[config.mk]
export PLATFORM = ihp-sg13g2
export DESIGN_NAME = bus_master_port
export DESIGN_NICKNAME = d
export VERILOG_FILES = /design/src/rtl/bus_master_port.sv
export SDC_FILE = /design/constraint.sdc
export NUM_CORES = 1
export LEC_CHECK = 0
export BUFFER_PORTS_ARGS = -buffer_cell sg13g2_buf_1
export CAP_MARGIN = 0
export CELL_PAD_IN_SITES_DETAIL_PLACEMENT = 0
export CELL_PAD_IN_SITES_GLOBAL_PLACEMENT = 1
export CORE_MARGIN = 30
export CORE_UTILIZATION = 26
export DETAILED_ROUTE_END_ITERATION = 7
export PLACE_DENSITY_LB_ADDON = 0.08
export SLEW_MARGIN = 5
export SYNTH_ARGS = -nofsm -noshare
export SYNTH_HDL_FRONTEND = slang
export SYNTH_SLANG_ARGS = --single-unit
[constraint.sdc]
create_clock -name clk -period 1 [get_ports clk]
set_input_delay 0.05 -clock clk [delete_from_list [all_inputs] [get_ports clk]]
set_output_delay 0.05 -clock clk [all_outputs]
set_load 0.01 [all_outputs]
[src/rtl/bus_master_port.sv]
// bus_master_port: requester-side tiny-AXI bus agent (arbiter req/gnt, address phase, write/read bursts, finish)
// Ports: cmd_* local command in, wd_* local write data in, rsp_* read beats and completion out,
// req/gnt/finish arbiter handshake, bus_* shared bus address, write and read channels.
// Optional: define BUS_MASTER_TIMEOUT_EN for a slave watchdog that aborts after TIMEOUT_CYC stalled cycles with rsp_err.
module bus_master_port #(
  parameter int ADDR_W      = 32,
  parameter int DATA_W      = 32,
  parameter int LEN_W       = 4,
  parameter int TIMEOUT_CYC = 255
) (
  input  logic              clk,
  input  logic              rst_n,
  input  logic              cmd_valid,
  output logic              cmd_ready,
  input  logic              cmd_we,
  input  logic [ADDR_W-1:0] cmd_addr,
  input  logic [LEN_W-1:0]  cmd_len,
  input  logic              wd_valid,
  output logic              wd_ready,
  input  logic [DATA_W-1:0] wd_data,
  output logic              rsp_valid,
  output logic [DATA_W-1:0] rsp_rdata,
  output logic              rsp_done,
  output logic              rsp_err,
  output logic              req,
  input  logic              gnt,
  output logic              finish,
  output logic              bus_avalid,
  input  logic              bus_aready,
  output logic              bus_we,
  output logic [ADDR_W-1:0] bus_addr,
  output logic [LEN_W-1:0]  bus_len,
  output logic              bus_wvalid,
  input  logic              bus_wready,
  output logic [DATA_W-1:0] bus_wdata,
  output logic              bus_wlast,
  input  logic              bus_rvalid,
  input  logic [DATA_W-1:0] bus_rdata,
  input  logic              bus_rlast
);
  typedef enum logic [2:0] {IDLE, REQ, ADDR, WDAT, RDAT, FIN} state_t;
  state_t            state_q, state_d;
  logic              we_q, we_d;
  logic [ADDR_W-1:0] addr_q, addr_d;
  logic [LEN_W-1:0]  len_q, len_d, cnt_q, cnt_d;
  logic              err_q, timeout;
  logic              unused_ok;
`ifdef BUS_MASTER_TIMEOUT_EN
  localparam int WD_W = $clog2(TIMEOUT_CYC + 1) > 8 ? $clog2(TIMEOUT_CYC + 1) : 8;
  logic [WD_W-1:0] wdog_q, wdog_d;
  logic            active, hs;
  always_comb begin
    active  = state_q inside {ADDR, WDAT, RDAT};
    hs      = (state_q == ADDR && bus_aready) || (bus_wvalid && bus_wready) || (state_q == RDAT && bus_rvalid);
    timeout = active && !hs && wdog_q == WD_W'(TIMEOUT_CYC - 1);
    wdog_d  = active && !hs ? wdog_q + 1'b1 : '0;
  end
  always_ff @(posedge clk or negedge rst_n)
    if (!rst_n) wdog_q <= '0;
    else        wdog_q <= wdog_d;
`else
  assign timeout = 1'b0;
`endif
  assign unused_ok  = bus_rlast | (TIMEOUT_CYC == 0);
  assign cmd_ready  = state_q == IDLE;
  assign req        = state_q == REQ;
  assign bus_avalid = state_q == ADDR;
  assign finish     = state_q == FIN;
  assign rsp_done   = state_q == FIN;
  assign rsp_err    = err_q;
  assign bus_we     = we_q;
  assign bus_addr   = addr_q;
  assign bus_len    = len_q;
  assign bus_wvalid = state_q == WDAT && wd_valid;
  assign bus_wdata  = wd_data;
  assign wd_ready   = state_q == WDAT && bus_wready;
  assign bus_wlast  = state_q == WDAT && cnt_q == len_q;
  assign rsp_valid  = state_q == RDAT && bus_rvalid;
  assign rsp_rdata  = bus_rdata;
  always_comb begin
    state_d = state_q;
    we_d    = we_q;
    addr_d  = addr_q;
    len_d   = len_q;
    cnt_d   = cnt_q;
    case (state_q)
      IDLE: if (cmd_valid) begin
        state_d = REQ;
        we_d    = cmd_we;
        addr_d  = cmd_addr;
        len_d   = cmd_len;
      end
      REQ:  state_d = gnt ? ADDR : REQ;
      ADDR: if (bus_aready) begin
        state_d = we_q ? WDAT : RDAT;
        cnt_d   = '0;
      end
      WDAT: if (bus_wvalid && bus_wready) begin
        state_d = bus_wlast ? FIN : WDAT;
        cnt_d   = cnt_q + 1'b1;
      end
      RDAT: if (bus_rvalid) begin
        state_d = cnt_q == len_q ? FIN : RDAT;
        cnt_d   = cnt_q + 1'b1;
      end
      default: state_d = IDLE;
    endcase
    if (timeout) state_d = FIN;
  end
  always_ff @(posedge clk or negedge rst_n)
    if (!rst_n) begin
      state_q <= IDLE;
      we_q    <= 1'b0;
      addr_q  <= '0;
      len_q   <= '0;
      cnt_q   <= '0;
      err_q   <= 1'b0;
    end else begin
      state_q <= state_d;
      we_q    <= we_d;
      addr_q  <= addr_d;
      len_q   <= len_d;
      cnt_q   <= cnt_d;
      err_q   <= timeout;
    end
endmodule

* Word level (Yosys, flattened, before mapping)
Index checks and enable logic that the tools add are counted.
Cells by class: $add $sub $neg 1, equality and inequality tests 10, muxes and demuxes 13, reduce and logical (&&, ||, !) cells 10
Operators with widths (number):
- $mux 3 | 6
- $pmux 3 s5 | 1
- $mux 4 | 3
- $pmux 4 s3 | 1
- $reduce_and 4->1 | 2
- $eq 3x2->1 const B | 2
- $eq 3x3->1 const B | 2
- $logic_and 1x1->1 | 5
- $add 4x1->4 const B | 1
- $eq 4x4->1 | 1
- $ne 2x1->1 const B | 2
- $ne 2x2->1 const B | 2
- $eq 3x1->1 const B | 1
- $logic_not 3->1 | 1
- $reduce_bool 3->1 | 1
- $mux 2 | 1
- $reduce_and 2->1 | 1
- $mux 1 | 1
Word-level totals: bits in registers 44, logic and storage cells 39

* Depth between registers and ports, before layout
Gate-level depths: netlist of the first run.
word-level depth 5, depth in mapped cells 6, gate-level depth less buffers 5

* Worst setup path before layout of the first run
No wires, ideal clock.
kind register to register, start register state_q[1], end register cnt_q[2], setup time 0.119 ns, arrival time 0.888 ns, setup slack -0.007 ns, cell stages (with the launch flop) 7, path buffers 1, cell sequence dfrbpq_1 -> nor2b_2 -> and2_1 -> buf_4 -> a221oi_1 -> nand2b_1 -> a21o_1
On the way: longest elaborated chain between the ends 5
RTL lines:
- start: declaration | line 42 | state_t state_q, state_d;
- start signal: assignment | line 119 | state_q <= state_d;
- $eq 3x2->1 | line 74, 86
- $logic_and 1x1->1 | line 74 | assign bus_wvalid = state_q == WDAT && wd_valid;
- $logic_and 1x1->1 | line 98 | WDAT: if (bus_wvalid && bus_wready) begin
- $ne 2x1->1 (no source line)
- $reduce_and 4->1 (no source line)
- end signal: assignment | line 123 | cnt_q <= cnt_d;
- end: declaration | line 45 | logic [LEN_W-1:0] len_q, len_d, cnt_q, cnt_d;
Parallel ways exist; a longest one is shown, timed or not. A chain may end at the register's enable or synchronous reset.

* Final worst setup path of the first run
start register state_q[1], end output bus_wlast
On the way: longest elaborated chain between the ends 2
RTL lines:
- $eq 3x2->1 | line 77 | assign bus_wlast = state_q == WDAT && cnt_q == len_q;
- $logic_and 1x1->1 | line 77
- end: declaration | line 36 | output logic bus_wlast,
Every way passes these cells.

==> results of run 1 <==
## worst paths after layout
kind | from | end | slack, ps | cells after the start
setup / recovery | state_q[1]$_DFFE_PN0P_ | bus_wlast | -40 | 6
max in group asynchronous | rst_n | bus_addr[9]$_DFFE_PN0P_ | 610 | 3
min in group asynchronous | rst_n | bus_addr[8]$_DFFE_PN0P_ | 120 | 2
hold reg to reg | bus_addr[5]$_DFFE_PN0P_ | bus_addr[5]$_DFFE_PN0P_ | 320 | 1
setup reg to reg | state_q[1]$_DFFE_PN0P_ | cnt_q[1]$_DFFE_PN0P_ | -20 | 7
hold / removal | wd_data[0] | bus_wdata[0] | 100 | 0
## synthesized netlist by cell type, types with 2 or more instances
| cell | number | area (um2) |
|---|---|---|
| nand3b_1 | 2 | 25.40 |
| and2_1 | 8 | 72.58 |
| nor3_1 | 5 | 45.36 |
| inv_1 | 5 | 27.22 |
| buf_8 | 3 | 70.76 |
| nor2_1 | 3 | 21.77 |
| nand2_1 | 7 | 50.80 |
| a21oi_1 | 4 | 36.29 |
| o21ai_1 | 5 | 45.36 |
| nand3_1 | 4 | 36.29 |
| a21o_1 | 3 | 38.10 |
| buf_4 | 3 | 43.55 |
| buf_1 | 66 | 479.0 |
| dfrbpq_1 | 44 | 2156 |
| mux2_1 | 37 | 671.3 |
| xor2_1 | 5 | 72.58 |
| a22oi_1 | 2 | 21.70 |
| nand2b_1 | 2 | 18.14 |
| a221oi_1 | 2 | 29.03 |
## metal layers
layer / up-vias / part of all wire
Metal2: 767 / 0.53
Metal5: - / 0
Metal4: 0 / 0.025
Metal3: 30 / 0.45
Metal1: 931 / -
## layout by cell type, fill, tap and decap left out, drive strengths merged
cell,Yosys,routed
dfrbpq,44,44
and2,8,8
nand3,4,4
a22oi,2,2
o21ai,5,5
nor3,5,5
xor2,5,5
nand2,7,7
tielo,1,1
a221oi,2,2
a21oi,4,4
dlygate4sd3,0,37
buf,72,149
nand3b,2,2
nor4,1,1
nand2b,2,2
nor2b,2,2
or3,1,1
nor2,3,3
mux2,37,37
inv,5,9
and3,1,1
a21o,3,3
## state kept, by name, indices dropped and copies added, names as in the netlist
name,count
cnt_q,4
state_q,3
bus_we,1
bus_len,4
bus_addr,32
## repair_timing
action | 4_1_cts | 5_1_grt
resized for setup | 6 | 10
hold buffers | 36 | 1
gates cloned | 0 | 0
setup buffers | 6 | 1
pin swaps | 1 | 2
hold endpoints to repair | 36 | 1
setup endpoints to repair | 28 | 51
## per-stage QoR
step	setup slack [ps]	TNS, ps
after floorplan	25.83	0
after global placement	13.38	0
after detailed placement	-11.56	-81.17
after CTS	-61.25	-520.0
after global routing	-146.0	-2925
final	-42.97	-147.3
## final cells by class
cell class | instances | share of cell area
sequential | 44 | 0.4021
inverter | 5 | 0.005064
clock buffer | 12 | 0.02836
timing repair buffer | 174 | 0.3241
multi-input combinational | 94 | 0.2350
clock inverter | 4 | 0.004051
tie | 1 | 0.001350
## power groups by stage
stage                     Sequential, W  Clock (W)  Combinational, W
after floorplan                 0.00402          0           0.00132
after global placement          0.00392          0           0.00244
after detailed placement        0.00391          0           0.00242
after CTS                       0.00388   0.000854           0.00262
after global routing            0.00395   0.000928           0.00285
final                           0.00387   0.000805           0.00256
## logic make-up (layout without fill, tap and decap cells)
group                  after synthesis  in the layout
flip-flops                          44             44
buffers and inverters               77            195
XOR/XNOR                             5              5
AND/OR/NAND/NOR                     36             36
multiplexers                        37             37
other                                1              1
AO/OA/AOI/OAI                       16             16
==> impl_metrics.csv, run 1 <==
group,metric,value,unit
outcome,status,"complete, but fails checks",
outcome,violations,"setup timing",
global_routing,metal4_usage,0.004686,
critical_path,path_cells,"nor2b_2 > and2_1 > buf_2 > buf_8 > and2_1 > buf_2",
die,core-area,14980,um2
sta,finClkSkew,4.375,ps
critical_path,cp_slowest_cell,"dfrbpq_2",
die,die_w,184.4,um
final_layout,num-fill-cells,991,
logic_synthesis,synth_comb_area_leader,"multiplexers",
global_routing,antenna_found_initial,0,
drt,wl_metal3,4453,um
sta,tightest_slew,205.2,ps
logic_synthesis,synthSimpleGateAreaFrac,0.08157,
cts,worst_skew_pair.late_latency,230,ps
drt,first_iter_violations,39,
die,n_tap_cell,0,
place,portBuffers,90,
logic_synthesis,syn_area,4026,um2
cts,root_buffer,"buf_4",
global_routing,gr-total-overflow,0,
place,hpwl,8274,um
power_and_ir_drop,power_switching,0.001840,W
place,placedCellCount,274,
logic_synthesis,synth_xor_area_frac,0.01803,
power_and_ir_drop,power.leakage,629.9,nW
drt,wl_per_cell,29.96,um
sta,setup_viol,12,
cts,clock_path_buffers,2,
logic_synthesis,synth_warnings,1,
power_and_ir_drop,power_frac_comb,0.354,
global_routing,grt_pass1_wl,14410,um
sta,post-route-period-util,1.043,
die,start_util,0.2688,
cts,cts_tree,"built",
cts,htreeDepth,3,
drt,ant_nets,0,
sta,hold_viol,0,
die,dieHeight,184.4,um
critical_path,crit_path_end_kind,"output port",
sta,setup_slack,-42.97,ps
power_and_ir_drop,p_int,0.005385,W
critical_path,crit_path_max_fanout,4,
cts,cts_made_buffers,9,
logic_synthesis,synth_cells,216,
logic_synthesis,ys_types,25,
final_layout,post-route-util,0.3588,
critical_path,crit_family,"simple AND/OR/NAND/NOR gates",
logic_synthesis,synth_ff_type,"dfrbpq_1",
critical_path,worst_ep_arrival_time,990,ps
final_layout,diodes,0,
sta,whs,100.0,ps
critical_path,cp_slowest_stage_delay,200,ps
sta,rsz0062_at_grt,"true",
sta,period_minus_slack,1043,ps
drt,vias_per_cell,5.174,
final_layout,regArea,2161,um2
final_layout,drive_gt1_frac,0.1138,
min_path,hp-class,"input pin to output port",
power_and_ir_drop,ir_drop,7.088,mV
global_routing,grt_max_degree,9,
logic_synthesis,ys_seq_area_frac,0.5354,
logic_synthesis,synth_compound_area_frac,0.04234,
drt,routed_wl,10010,um
global_routing,gr-usage-metal2,0.09581,
sta,maxSlewViolCount,0,
critical_path,path_buf_inv,3,
final_layout,final_area,5374,um2
logic_synthesis,synth.area.mux_share,0.1667,
die,rows,32,
power_and_ir_drop,clkPwrFrac,0.111,
global_routing,track_usage,0.04033,
place,placed_area,4489,um2
drt,drc_errors,0,
power_and_ir_drop,powerDensity,1344,nW/um2
run,maxCapViolations,0,
global_routing,first_global_vias,1971,
power_and_ir_drop,p_sw_frac,0.2546,
drt,vias,1728,
critical_path,worstSetupPathType,"register to output port",
cts,cts.sink_count,44,
place,place_congestion,0.5167,
final_layout,multi_input_area,1263,um2
final_layout,area_growth,33.48,%
power_and_ir_drop,finalPower,0.007225,W
drt,dr_wl_metal4,254,um
critical_path,critPathLaunchType,"register",
sta,fmax,958.8,MHz
drt,first_pass_iters,4,
global_routing,top_usage_layer,"Metal2",
sta,drv_fanout,0,
cts,clk_pin_slew,50,ps
sta,maxSlewHeadroom,0.9182,
logic_synthesis,synth_fp_nets,326,
die,ios,221,
power_and_ir_drop,seqPwrFrac,0.535,
logic_synthesis,avgSynthCellArea,18.64,um2
die,die-area,34020,um2
logic_synthesis,synth_seq_cells,44,
final_layout,nNetsFinal,439,
final_layout,final_cells,334,
critical_path,required,950,ps
global_routing,use_metal3,0.06460,
drt,wl_metal2,5297,um
No activity file was read; power rests on OpenSTA's default activity.
==> inputs of run 2 (changes only) <==
--- a/config.mk
+++ b/config.mk
@@ -9,10 +9,12 @@
 export CAP_MARGIN = 0
 export CELL_PAD_IN_SITES_DETAIL_PLACEMENT = 0
 export CELL_PAD_IN_SITES_GLOBAL_PLACEMENT = 1
+export CORE_ASPECT_RATIO = 0.5
 export CORE_MARGIN = 30
 export CORE_UTILIZATION = 26
 export DETAILED_ROUTE_END_ITERATION = 7
 export PLACE_DENSITY_LB_ADDON = 0.08
+export SETUP_SLACK_MARGIN = 0.4
 export SLEW_MARGIN = 5
 export SYNTH_ARGS = -nofsm -noshare
 export SYNTH_HDL_FRONTEND = slang
==> run 2 against run 1 <==
  * The flow now finishes without violations
  * Cell count down 13%
  * Clock-buffer cell count decreased by 3
  * Power up 9.9%
  * Worst hold slack worse by 34 ps
  * Sequential share of layout area increased by 1.9 points
  * Register-to-register slack better by 90 ps
  * Sequential power hardly changed
  * Fmax grew 12%
  * Critical path depth grew 1
  * Global-route usage fell by 0.26 points
  * Flip-flop and latch count unchanged
  * Die area increased by 2.7%
==> impl_metrics.csv, run 2 (synthesis gave the netlist of run 1 again) <==
group,metric,value,unit
outcome,status,"finished, final reports clean",
power_and_ir_drop,seqPwrFrac,0.489,
place,placedCellCount,265,
power_and_ir_drop,p_int,0.005996,W
cts,cts_tree,"built",
die,dieHeight,148.0,um
power_and_ir_drop,clkPwrFrac,0.141,
sta,period_minus_slack,934.3,ps
sta,drv_fanout,0,
cts,clock_path_buffers,2,
cts,worst_skew_pair.late_latency,170,ps
cts,postCtsHoldBufs,0,
min_path,worstHoldEndpoint,"bus_addr[2]$_DFFE_PN0P_",
place,portBuffers,90,
drt,vias_per_cell,5.485,
global_routing,first_global_vias,1818,
critical_path,r2r_setup_slack,70,ps
sta,tightest_slew,204.8,ps
cts,clk_pin_slew,30,ps
sta,hold_viol,0,
global_routing,antenna_found_initial,0,
min_path,holdPathStages,2,
power_and_ir_drop,p_sw_frac,0.2450,
die,start_util,0.2636,
drt,wl_per_cell,33.90,um
place,hpwl,8322,um
final_layout,nNetsFinal,399,
power_and_ir_drop,power.leakage,663.3,nW
drt,drc_errors,0,
sta,fmax,1070,MHz
cts,root_buffer,"buf_8",
drt,vias,1596,
global_routing,gr-total-overflow,0,
power_and_ir_drop,power_frac_comb,0.370,
sta,rsz0062_at_grt,"true",
drt,first_pass_iters,4,
sta,finClkSkew,1.815,ps
final_layout,largest_register_ffs,32,
critical_path,critPathLaunchType,"register",
final_layout,num-fill-cells,1017,
die,rows,23,
global_routing,track_usage,0.03777,
sta,post-route-period-util,0.9343,
drt,first_iter_violations,41,
power_and_ir_drop,ir_drop,8.075,mV
final_layout,layout_commonest_cell,"buf_1",
final_layout,drive_gt1_frac,0.2199,
critical_path,reg2reg_to,"cnt_q[3]$_DFFE_PN0P_",
sta,maxSlewHeadroom,0.9183,
die,n_tap_cell,0,
final_layout,final_cells,291,
drt,routed_wl,9864,um
drt,ant_nets,0,
critical_path,crit_path_end_kind,"register",
die,core-area,15270,um2
critical_path,timing.rr.start,"state_q[1]$_DFFE_PN0P_",
die,die_w,236.0,um
critical_path,required,1040,ps
sta,maxSlewViolCount,0,
min_path,hp-start,"cmd_addr[2]",
global_routing,grt_pass1_wl,14090,um
die,die-area,34920,um2
min_path,hp-class,"input pin to register",
power_and_ir_drop,power_switching,0.001946,W
global_routing,grt_max_degree,9,
critical_path,worstSetupPathType,"register to register",
sta,setup_viol,0,
critical_path,crit_path_max_fanout,4,
place,place_congestion,0.4970,
die,ios,221,
final_layout,diodes,0,
cts,htreeDepth,3,
critical_path,rr_worst_depth,7,
final_layout,layout_common_cells,"buf_1 (99), mux2_1 (37), dfrbpq_1 (37)",
cts,cts.sink_count,44,
cts,cts_made_buffers,9,
run,maxCapViolations,0,
power_and_ir_drop,powerDensity,1542,nW/um2
final_layout,post-route-util,0.3371,
final_layout,area_growth,27.90,%
critical_path,worst_ep_arrival_time,970,ps
sta,whs,65.75,ps
==> run 2: cell types whose count changed in the layout (fill, tap and decap cells not counted), moves of 4 or more <==
cell / change
dlygate4sd3_1: -37
buf_1: -19
buf_4: -12
buf_8: +9
buf_16: +8
buf_2: +8
dfrbpq_1: -4
dfrbpq_2: +4
==> run 2: critical path, cell delays in order, from the launching register on <==
cell      delay, ps
dfrbpq_2        180
nor2b_2          90
and2_2          110
a221oi_1        140
buf_2           120
buf_2            80
nand2_1          50
o21ai_1          40
==> run 2: per-stage QoR <==
stage               worst slack (ps)  setup TNS, ps  total power, W  area [um2]
detailed placement             6.894              0        0.006227        4393
floorplan                      28.97              0        0.005376        4048
finish                         65.69              0        0.007942        5149
global route                  -8.056         -17.95        0.008403        5149
global placement               13.13              0        0.006233        4393
CTS                            39.46              0        0.007815        4959
==> run 2: how the worst max path moves through the flow <==
| stage | from | end | slack, ps | cells past startpoint |
|---|---|---|---|---|
| 2_1_floorplan | state_q[0]$_DFFE_PN0P_ | bus_we$_DFFE_PN0P_ | 30 | 6 |
| 3_3_place_gp | state_q[0]$_DFFE_PN0P_ | cnt_q[0]$_DFFE_PN0P_ | 10 | 6 |
| 3_5_place_dp | state_q[2]$_DFFE_PN0P_ | bus_addr[16]$_DFFE_PN0P_ | 7 | 5 |
| 4_1_cts | state_q[1]$_DFFE_PN0P_ | cnt_q[0]$_DFFE_PN0P_ | 40 | 6 |
| 5_1_grt | state_q[1]$_DFFE_PN0P_ | bus_wlast | -8 | 5 |
| 6_report | state_q[1]$_DFFE_PN0P_ | cnt_q[3]$_DFFE_PN0P_ | 70 | 7 |
==> run 2: power by group through the flow <==
stage               sequential (W)  combinational (W)  clock [W]
floorplan                  0.00402            0.00136          0
global placement           0.00390            0.00233          0
detailed placement         0.00391            0.00232          0
CTS                        0.00390            0.00275    0.00117
global route               0.00396            0.00322    0.00122
finish                     0.00389            0.00294    0.00112
==> run 2: layer usage <==
layer	vias up	share of wire	wire [um]	track usage
Metal3	22	0.39	3830	0.05447
Metal1	838	-	-	-
Metal4	0	0.0074	73	0.001891
Metal2	736	0.60	5960	0.1001
Metal5	-	0	0	0
==> run 2: timing repair <==
| item | CTS | global route |
|---|---|---|
| setup buffers | 9 | 4 |
| gates resized for setup | 45 | 17 |
| pin swaps | 10 | 3 |
| endpoints found under the setup margin | 54 | 55 |
==> run 2: layout make-up <==
class / instances / area, um2 / share of cell area
clock inverter: 4 / 21.77 / 0.004228
clock buffer: 9 / 212.3 / 0.04123
tie: 1 / 7.258 / 0.001409
inverter: 5 / 29.03 / 0.005638
sequential: 44 / 2168 / 0.4211
timing repair buffer: 134 / 1413 / 0.2745
multi-input combinational: 94 / 1297 / 0.2519
